## src/rtl/uart_pkg.sv

```systemverilog
// Shared UART definitions: FSM state encodings and counter sizing helper,
// used by both the receiver and the transmitter.
package uart_pkg;

  typedef enum logic [1:0] {
    S_IDLE  = 2'd0,
    S_START = 2'd1,
    S_DATA  = 2'd2,
    S_STOP  = 2'd3
  } uart_state_e;

  // Width of a counter that must be able to reach the given threshold.
  function automatic int unsigned cnt_width(input int unsigned threshold);
    return $clog2(threshold) + 1;
  endfunction

endpackage

```

## src/rtl/uart_rx_sampler.sv

```systemverilog
// Serial line synchroniser plus optional 3-tap majority voter
// (UART_RX_MAJORITY_EN).
module uart_rx_sampler #(
  parameter logic IDLE_LEVEL = 1'b1
) (
  input  logic i_divided_clk,
  input  logic i_rst,
  input  logic i_en,
  input  logic i_rx,
  output logic o_rxs,
  output logic o_sample
);

  logic sync_q;

  always_ff @(posedge i_divided_clk or posedge i_rst) begin
    if (i_rst) begin
      sync_q <= IDLE_LEVEL;
      o_rxs  <= IDLE_LEVEL;
    end else begin
      sync_q <= i_rx;
      o_rxs  <= sync_q;
    end
  end

`ifdef UART_RX_MAJORITY_EN
  // History advances on enabled ticks only, so the taps are one tick apart
  // in the receiver's time base even when i_en is throttled.
  logic hist1_q, hist2_q;

  always_ff @(posedge i_divided_clk or posedge i_rst) begin
    if (i_rst) begin
      hist1_q <= IDLE_LEVEL;
      hist2_q <= IDLE_LEVEL;
    end else if (i_en) begin
      hist1_q <= o_rxs;
      hist2_q <= hist1_q;
    end
  end

  assign o_sample = (o_rxs & hist1_q) | (o_rxs & hist2_q) | (hist1_q & hist2_q);
`else
  logic unused_en;
  assign unused_en = i_en;
  assign o_sample  = o_rxs;
`endif

endmodule

```

## src/rtl/uart_rx_frame.sv

```systemverilog
// Oversampling UART receiver with valid/ready output. Optional majority
// sampling is selected by UART_RX_MAJORITY_EN.
module uart_rx_frame
  import uart_pkg::*;
#(
  parameter int unsigned DATA       = 8,
  parameter int unsigned STOP       = 1,
  parameter int unsigned OSR        = 16,
  parameter logic        IDLE_LEVEL = 1'b1
) (
  input  logic            i_divided_clk,
  input  logic            i_rst,
  input  logic            i_en,
  input  logic            i_rx,
  input  logic            i_ready,
  output logic [DATA-1:0] o_data,
  output logic            o_valid,
  output logic            o_frame_err,
  output logic            o_overrun,
  output logic [1:0]      d_state
);

  localparam int unsigned HALF    = OSR / 2;
  localparam int unsigned BIT_MAX = (DATA > STOP) ? DATA : STOP;
  localparam int unsigned TW      = cnt_width(OSR);
  localparam int unsigned BW      = cnt_width(BIT_MAX);

`ifdef UART_RX_MAJORITY_EN
  // Voting needs the tick after the nominal point; delaying only the start
  // decision shifts every later sample by the same one tick.
  localparam logic [TW-1:0] START_PT = TW'(HALF);
`else
  localparam logic [TW-1:0] START_PT = TW'(HALF - 1);
`endif
  localparam logic [TW-1:0] BIT_PT    = TW'(OSR - 1);
  localparam logic [BW-1:0] DATA_LAST = BW'(DATA - 1);
  localparam logic [BW-1:0] STOP_LAST = BW'(STOP - 1);

  uart_state_e     state_q, state_d;
  logic [TW-1:0]   tick_q, tick_d;
  logic [BW-1:0]   bit_q, bit_d;
  logic [DATA-1:0] shreg_q, shreg_d;
  logic            err_q, err_d;
  logic            done, done_err;
  logic            rxs, sample;

  uart_rx_sampler #(.IDLE_LEVEL(IDLE_LEVEL)) u_sampler (
    .i_divided_clk (i_divided_clk),
    .i_rst         (i_rst),
    .i_en          (i_en),
    .i_rx          (i_rx),
    .o_rxs         (rxs),
    .o_sample      (sample)
  );

  always_ff @(posedge i_divided_clk or posedge i_rst) begin
    if (i_rst) begin
      state_q <= S_IDLE;
      tick_q  <= '0;
      bit_q   <= '0;
      shreg_q <= '0;
      err_q   <= 1'b0;
    end else begin
      state_q <= state_d;
      tick_q  <= tick_d;
      bit_q   <= bit_d;
      shreg_q <= shreg_d;
      err_q   <= err_d;
    end
  end

  always_comb begin
    state_d  = state_q;
    tick_d   = tick_q;
    bit_d    = bit_q;
    shreg_d  = shreg_q;
    err_d    = err_q;
    done     = 1'b0;
    done_err = 1'b0;
    if (i_en) begin
      case (state_q)
        S_IDLE: begin
          if (rxs == ~IDLE_LEVEL) begin
            state_d = S_START;
            tick_d  = '0;
            bit_d   = '0;
            err_d   = 1'b0;
          end
        end
        S_START: begin
          if (tick_q == START_PT) begin
            tick_d  = '0;
            bit_d   = '0;
            state_d = (sample == ~IDLE_LEVEL) ? S_DATA : S_IDLE;
          end else begin
            tick_d = tick_q + 1'b1;
          end
        end
        S_DATA: begin
          if (tick_q == BIT_PT) begin
            tick_d  = '0;
            shreg_d = {sample, shreg_q[DATA-1:1]};
            if (bit_q == DATA_LAST) begin
              bit_d   = '0;
              state_d = S_STOP;
            end else begin
              bit_d = bit_q + 1'b1;
            end
          end else begin
            tick_d = tick_q + 1'b1;
          end
        end
        S_STOP: begin
          if (tick_q == BIT_PT) begin
            tick_d = '0;
            if (sample != IDLE_LEVEL) err_d = 1'b1;
            if (bit_q == STOP_LAST) begin
              done     = 1'b1;
              done_err = err_q | (sample != IDLE_LEVEL);
              bit_d    = '0;
              err_d    = 1'b0;
              state_d  = S_IDLE;
            end else begin
              bit_d = bit_q + 1'b1;
            end
          end else begin
            tick_d = tick_q + 1'b1;
          end
        end
        default: begin
          state_d = S_IDLE;
          tick_d  = '0;
          bit_d   = '0;
        end
      endcase
    end
  end

  // Handshake clear runs every cycle; a completing frame overrides it.
  always_ff @(posedge i_divided_clk or posedge i_rst) begin
    if (i_rst) begin
      o_data      <= '0;
      o_valid     <= 1'b0;
      o_frame_err <= 1'b0;
      o_overrun   <= 1'b0;
    end else begin
      o_frame_err <= 1'b0;
      o_overrun   <= 1'b0;
      if (o_valid && i_ready) o_valid <= 1'b0;
      if (done) begin
        if (done_err) begin
          o_frame_err <= 1'b1;
        end else if (!o_valid || i_ready) begin
          o_data  <= shreg_q;
          o_valid <= 1'b1;
        end else begin
          o_overrun <= 1'b1;
        end
      end
    end
  end

  assign d_state = state_q;

endmodule

```

## config.mk

```make
export PLATFORM = asap7
export DESIGN_NAME = uart_rx_frame
export DESIGN_NICKNAME = d
export VERILOG_FILES = /design/src/rtl/uart_pkg.sv /design/src/rtl/uart_rx_sampler.sv /design/src/rtl/uart_rx_frame.sv
export SDC_FILE = /design/constraint.sdc
export NUM_CORES = 1
export LEC_CHECK = 0
export ABC_AREA = 1
export ABC_CLOCK_PERIOD_IN_PS = 355
export BUFFER_PORTS_ARGS = -buffer_cell BUFx4_ASAP7_75t_R
export CAP_MARGIN = 20
export CORE_ASPECT_RATIO = 0.9
export CORE_UTILIZATION = 30
export CORNER = BC
export CTS_CLUSTER_DIAMETER = 8
export CTS_CLUSTER_SIZE = 24
export DETAILED_ROUTE_END_ITERATION = 10
export GPL_ROUTABILITY_DRIVEN = 1
export SLEW_MARGIN = 20
export SYNTH_ARGS = -nofsm -noshare
export SYNTH_HDL_FRONTEND = slang
export SYNTH_SLANG_ARGS = --single-unit
```

## constraint.sdc

```tcl
# times in ps, capacitances in fF
create_clock -name i_divided_clk -period 355 [get_ports i_divided_clk]
set_input_delay 35.5 -clock i_divided_clk [delete_from_list [all_inputs] [get_ports i_divided_clk]]
set_output_delay 35.5 -clock i_divided_clk [all_outputs]
set_load 2 [all_outputs]
```

==> results_dict.tcl, run 1 <==
set metrics [dict create \
    synth-simple-area-share_pct 33.0 \
    use_m2_pct 10.5 \
    synth-seq-cells 33 \
    grt_max_degree 21 \
    cp_max_fo 9 \
    first_global_vias 1655 \
    whs_endpoint "u_sampler.sync_q" \
    port_buffers 17 \
    final_common_cell "INVx1" \
    clock_path_buffers 2 \
    cts.sinks 33 \
    p_sw_share_pct 44.0 \
    ant_nets 0 \
    drv_cap 0 \
    power_switching_mw 0.214 \
    dr.pass1.iters 2 \
    die_area_sq_um 138 \
    cts.htree.levels 2 \
    min_path_type "input port to flip-flop" \
    cts_inserted_buffers 5 \
    die_w_um 12.3 \
    synthTopCellsByArea "DFFASRHQNx1 44%, NOR2x1 8.3%, NAND2x1 6.1%, INVx1 5.7%, AOI21x1 5.3%" \
    syn2layout_area_growth_pct 20.2 \
    max_slew_margin_pct 56.6 \
    vias 1751 \
    crit_type "flip-flop to flip-flop" \
    grt-busiest-layer "M2" \
    hpwl_um 345 \
    yosysSeqAreaShare_pct 43.9 \
    fin_setup_tns_ps 0 \
    pwr-share-clk_pct 22.8 \
    worst_r2r_path_depth 6 \
    core_sq_um 90.9 \
    holdPathStages 2 \
    routed_via_density 5.42 \
    rsz0062_at_grt "no" \
    start_util_pct 31.4 \
    cts_tree "done" \
    routabilityCongestion 0.521 \
    hold_viol_final 0 \
    track_usage_pct 4.34 \
    chipHeight_um 11.2 \
    grt_pass1_wl_um 774 \
    grtUsagem3_pct 8.07 \
    synth_comb_area_leader "simple AND/OR/NAND/NOR gates" \
    synth_compound_area_share_pct 15.3 \
    use_m4_pct 1.19 \
    finalClockSkew_ps 3.20 \
    drc_errors 0 \
    setup_viol_count_final 0 \
    arrival_ps 229 \
    pwr-share-seq_pct 33.6 \
    synth_area_sq_um 28.5 \
    wl_um 445 \
    synth.largest_area_cell "DFFASRHQNx1" \
    syn_inst 201 \
    async_reset_ff_share_pct 100 \
    slew_violations 0 \
    peakVddDrop_uv 2770 \
    io_pins 18 \
    cts-root-buf "BUFx2" \
    worst_slew_pin_slew_ps 139 \
    comb_power_share_pct 43.6 \
    timing.reg2reg.setup_slack_ps 151 \
    final_cell_mix "37 x INVx1, 33 x DFFASRHQNx1, 33 x TIEHIx1" \
    diodes 0 \
    postCtsSetupBuffers 0 \
    avgSynthCellArea_sq_um 0.142 \
    cp-end-kind "flip-flop" \
    clk_pin_slew_ps 24 \
    min-delay-start "i_rx" \
    r2r_end "bit_q[3]" \
    clock_latency_ps 39 \
    synth_top_area_share_pct 43.9 \
    synth-adder-area-share_pct 0 \
    drtIter0Drc 48 \
    fmax_mhz 4910 \
    grt_overflow 0 \
    pwr_density_cell_nw_per_um2 14200 \
    synthFlopType "DFFASRHQNx1" \
    period_minus_slack_ps 204 \
    fp-row-count 33 \
    ys_types 26 \
    p_leak_nw 16.2 \
    dp.cells 314 \
    cp-start-kind "flip-flop" \
    r2r_start "d_state[1]" \
    layout.nets 261 \
    fin_crit_sh_pct 57.4 \
    layout-drive-gt1-share_pct 19.5 \
    yosys_warnings 1 \
    intPower_mw 0.272 \
    instances_no_fill 323 \
    required_ps 381 \
    synth_xor_area_share_pct 0 \
    routedWlPerCell_um 1.38 \
    outcome "complete, no violations" \
]
-- Yosys cell counts (2+ instances only) --
cell          n
NAND3x2       2
DFFASRHQNx1  33
INVx2         2
BUFx6f        2
NAND3x1       6
NOR3x1        8
OA21x2        3
NOR2x2        5
NOR2x1       27
AO21x1       12
NAND2x1      20
INVx1        37
OAI21x1      10
AND3x1        3
AOI21x1      13
OR4x1         2
AND2x2        7
-- power by group through the flow --
| stage | Combinational (mW) | Clock (mW) | Sequential [mW] |
|---|---|---|---|
| after floorplan | 0.207 | 0 | 0.156 |
| after global placement | 0.212 | 0 | 0.167 |
| after detailed placement | 0.212 | 0 | 0.167 |
| after CTS | 0.213 | 0.113 | 0.163 |
| after global routing | 0.224 | 0.117 | 0.165 |
| final | 0.212 | 0.111 | 0.163 |
-- critical path, stage by stage (launching register included) --
cell	delay (ps)
DFFASRHQNx1	67
NAND2x1	19
OAI21x1	35
AOI21x1	25
NAND3x2	21
NOR2x1	13
NOR2x1	8
-- per-stage QoR --
step	util, %	hold WS (ps)	setup WS (ps)	area (sq um)	power (mW)
2_1_floorplan	-	25.5	173	29.9	0.363
3_3_place_gp	36.6	31.2	153	33.3	0.379
3_5_place_dp	36.6	31.5	155	33.3	0.379
4_1_cts	37.7	9.47	150	34.3	0.490
5_1_grt	37.7	7.14	143	34.3	0.506
6_report	37.7	10.1	151	34.3	0.485
-- sequential cells by signal, summed over array words and instances (netlist names) --
name,count
shreg_q,8
d_state,2
o_valid,1
tick_q,5
o_data,8
bit_q,4
u_sampler.o_rxs,1
u_sampler.sync_q,1
o_overrun,1
err_q,1
o_frame_err,1
-- repair_timing --
item	CTS	global route
endpoints found under the hold margin	1	0
hold buffers	1	0
gates resized for setup	0	0
-- metal layers --
layer	vias up	wire [um]
M7	-	0
M1	699	-
M5	0	14
M4	17	28
M6	0	0
M3	67	212
M2	968	190
-- worst max path at each step --
stage	end	cells past startpoint	from	slack [ps]
final	bit_q[3]	6	d_state[1]	151
after global routing	bit_q[3]	6	d_state[1]	143
after CTS	bit_q[3]	6	d_state[1]	150
after detailed placement	bit_q[3]	6	d_state[1]	155
after global placement	bit_q[2]	6	d_state[1]	153
after floorplan	d_state[1]	7	tick_q[1]	173
-- kinds of logic after synthesis --
family / after synthesis
buf+inv: 43
simple gates: 84
other cells: 1
compound gates: 40
flops: 33
-- final cells by class --
class	instances	area, sq um
Inverter	40	1.81
Sequential cell	33	12.5
Clock inverter	1	0.0875
Timing Repair Buffer	19	1.90
Clock buffer	7	0.831
Fill cell	469	56.7
Tap cell	66	1.92
Tie cell	33	1.44
Multi-Input combinational cell	124	13.8
Note: power is estimated with default switching activity, not from simulation.
==> run 2: changes to the inputs <==
--- a/config.mk
+++ b/config.mk
@@ -6,7 +6,7 @@
 export NUM_CORES = 1
 export LEC_CHECK = 0
 export ABC_AREA = 1
-export ABC_CLOCK_PERIOD_IN_PS = 355
+export ABC_CLOCK_PERIOD_IN_PS = 160
 export BUFFER_PORTS_ARGS = -buffer_cell BUFx4_ASAP7_75t_R
 export CAP_MARGIN = 20
 export CORE_ASPECT_RATIO = 0.9
==> constraint.sdc (replaced) <==
# times in ps, capacitances in fF
create_clock -name i_divided_clk -period 160 [get_ports i_divided_clk]
set_input_delay 16 -clock i_divided_clk [delete_from_list [all_inputs] [get_ports i_divided_clk]]
set_output_delay 16 -clock i_divided_clk [all_outputs]
set_load 2 [all_outputs]
==> run 2 against run 1 <==
The run now ends with negative setup slack unresolved. Clock power rose by 85%. Clock skew rose by 1.0 ps. Wire length rose by 15%. Power rose to 2.5 times the previous value. First-iteration DRC count fell by 33%. Worst hold slack got worse by 6.9 ps. Sequential share of layout area fell by 4.4 points. Combinational power rose to 3.2 times the previous value. Via count rose by 10%. Cell count rose by 13%. Highest routed layer unchanged.
==> results_dict.tcl, run 2 (synthesis gave the netlist of run 1 again) <==
set metrics [dict create \
    instances_no_fill 366 \
    clk_pin_slew_ps 26 \
    layout-drive-gt1-share_pct 35.0 \
    m3_length_um 244 \
    finalClockSkew_ps 4.22 \
    design_area_sq_um 39.0 \
    post-route-util_pct 42.9 \
    final_common_cell "BUFx3" \
    fin_crit_sh_pct 115 \
    dpl_cell_area_sq_um 35.7 \
    die_area_sq_um 138 \
    holdWs_ps 3.26 \
    clock_path_buffers 2 \
    track_usage_pct 4.86 \
    drt-m2-wl_um 222 \
    fin_setup_tns_ps -468 \
    cts-root-buf "BUFx2" \
    final_cell_mix "37 x BUFx3, 36 x INVx1, 33 x DFFASRHQNx1, 33 x TIEHIx1, 20 x NOR2x1" \
    timing.reg2reg.setup_slack_ps -23 \
    routabilityCongestion 0.524 \
    pwr_density_cell_nw_per_um2 31600 \
    port_buffers 17 \
    cp-end-kind "flip-flop" \
    first_global_vias 1856 \
    io_pins 18 \
    routed_via_density 5.28 \
    grt_overflow 0 \
    diodes 0 \
    hpwl_um 368 \
    min_path_type "input port to flip-flop" \
    core_sq_um 90.9 \
    cts.htree.levels 2 \
    routedWlPerCell_um 1.39 \
    wl_um 510 \
    fmax_mhz 5450 \
    hold_viol_final 0 \
    period_minus_slack_ps 183 \
    power_mw 1.23 \
    path_buf_inv 0 \
    rsz0062_at_grt "yes" \
    cts_tree "done" \
    largestRegisters "o_data (8), shreg_q (8), tick_q (5)" \
    start_util_pct 31.4 \
    required_ps 186 \
    clock_latency_ps 39 \
    grt_pass1_wl_um 859 \
    peakVddDrop_uv 10700 \
    die_w_um 12.3 \
    outcome "finished, violations left" \
    dp.cells 341 \
    crit_type "flip-flop to flip-flop" \
    setup_viol_count_final 30 \
    crit_path_cell_trace "NOR2x2 > NAND2x2 > NOR3x2 > AND2x6 > NOR2x2 > AO21x1" \
    critPathMaxStageDelay_ps 53 \
    slew_violations 0 \
    critical_path.top_delay_family "simple AND/OR/NAND/NOR gates" \
    vias 1932 \
    layout.nets 304 \
    dr.pass1.iters 2 \
    drv_cap 0 \
    arrival_ps 209 \
    dr_wl_m4_um 27 \
    setup_ws_ps -23.4 \
    worst_slew_pin_slew_ps 91.3 \
    grt_max_degree 14 \
    chipHeight_um 11.2 \
    syn2layout_area_growth_pct 36.8 \
    cpMostUsedCell "NOR2x2" \
    p_leak_nw 21.7 \
    cts_inserted_buffers 5 \
    drtIter0Drc 32 \
    cp-start-kind "flip-flop" \
    cp_max_fo 8 \
    max_slew_margin_pct 71.5 \
    drc_errors 0 \
    ant_nets 0 \
    dp_slack_ps -18.9 \
    slowest_stage "DFFASRHQNx1" \
    fp-row-count 33 \
    cts.sinks 33 \
    violations "negative setup slack" \
]
run 2: final cells by class:
type                    count  area (sq um)
clock buffers               6         0.598
clock inverters             2         0.146
fillers                   478          51.9
inverters                  40          1.84
multi-input cells         126          14.8
flip-flops and latches     33          12.5
well taps                  66          1.92
tie cells                  33          1.44
repair buffers             60          5.72
run 2: final timing paths:
kind	startpoint	end	depth (start not counted)
setup / recovery	tick_q[0]	shreg_q[6]	6
hold / removal	i_rx	u_sampler.sync_q	3
setup reg to reg	tick_q[0]	shreg_q[6]	6
hold reg to reg	u_sampler.sync_q	u_sampler.o_rxs	1
max in group asynchronous	i_rst	shreg_q[0]	4
min in group asynchronous	i_rst	o_overrun	3
run 2: tightest hold or removal path: cells and delay by family:
family	cells	cell delay (ps)
buf+inv	3	40
run 2: report_power, final:
part	leakage, nW	internal [mW]	switching (mW)
Combinational	17.5	0.313	0.375
Clock	0.544	0.0911	0.114
Sequential	3.67	0.300	0.0398
Total	21.7	0.704	0.528
run 2: routing by layer:
metal / vias up / global-route usage (%) / part of all wire, %
M7: - / 0 / 0
M6: 0 / 0 / 0
M5: 0 / 1.77 / 2.7
M4: 17 / 1.31 / 5.3
M3: 69 / 9.04 / 48
M2: 1059 / 11.7 / 44
M1: 787 / - / -
run 2: repair_timing:
item / CTS / global route
pin swaps: 17 / 6
setup buffers: 10 / 2
endpoints found under the hold margin: 4 / 0
setup endpoints to repair: 28 / 33
cloned: 2 / 0
resized for setup: 13 / 8
hold buffers: 3 / 0
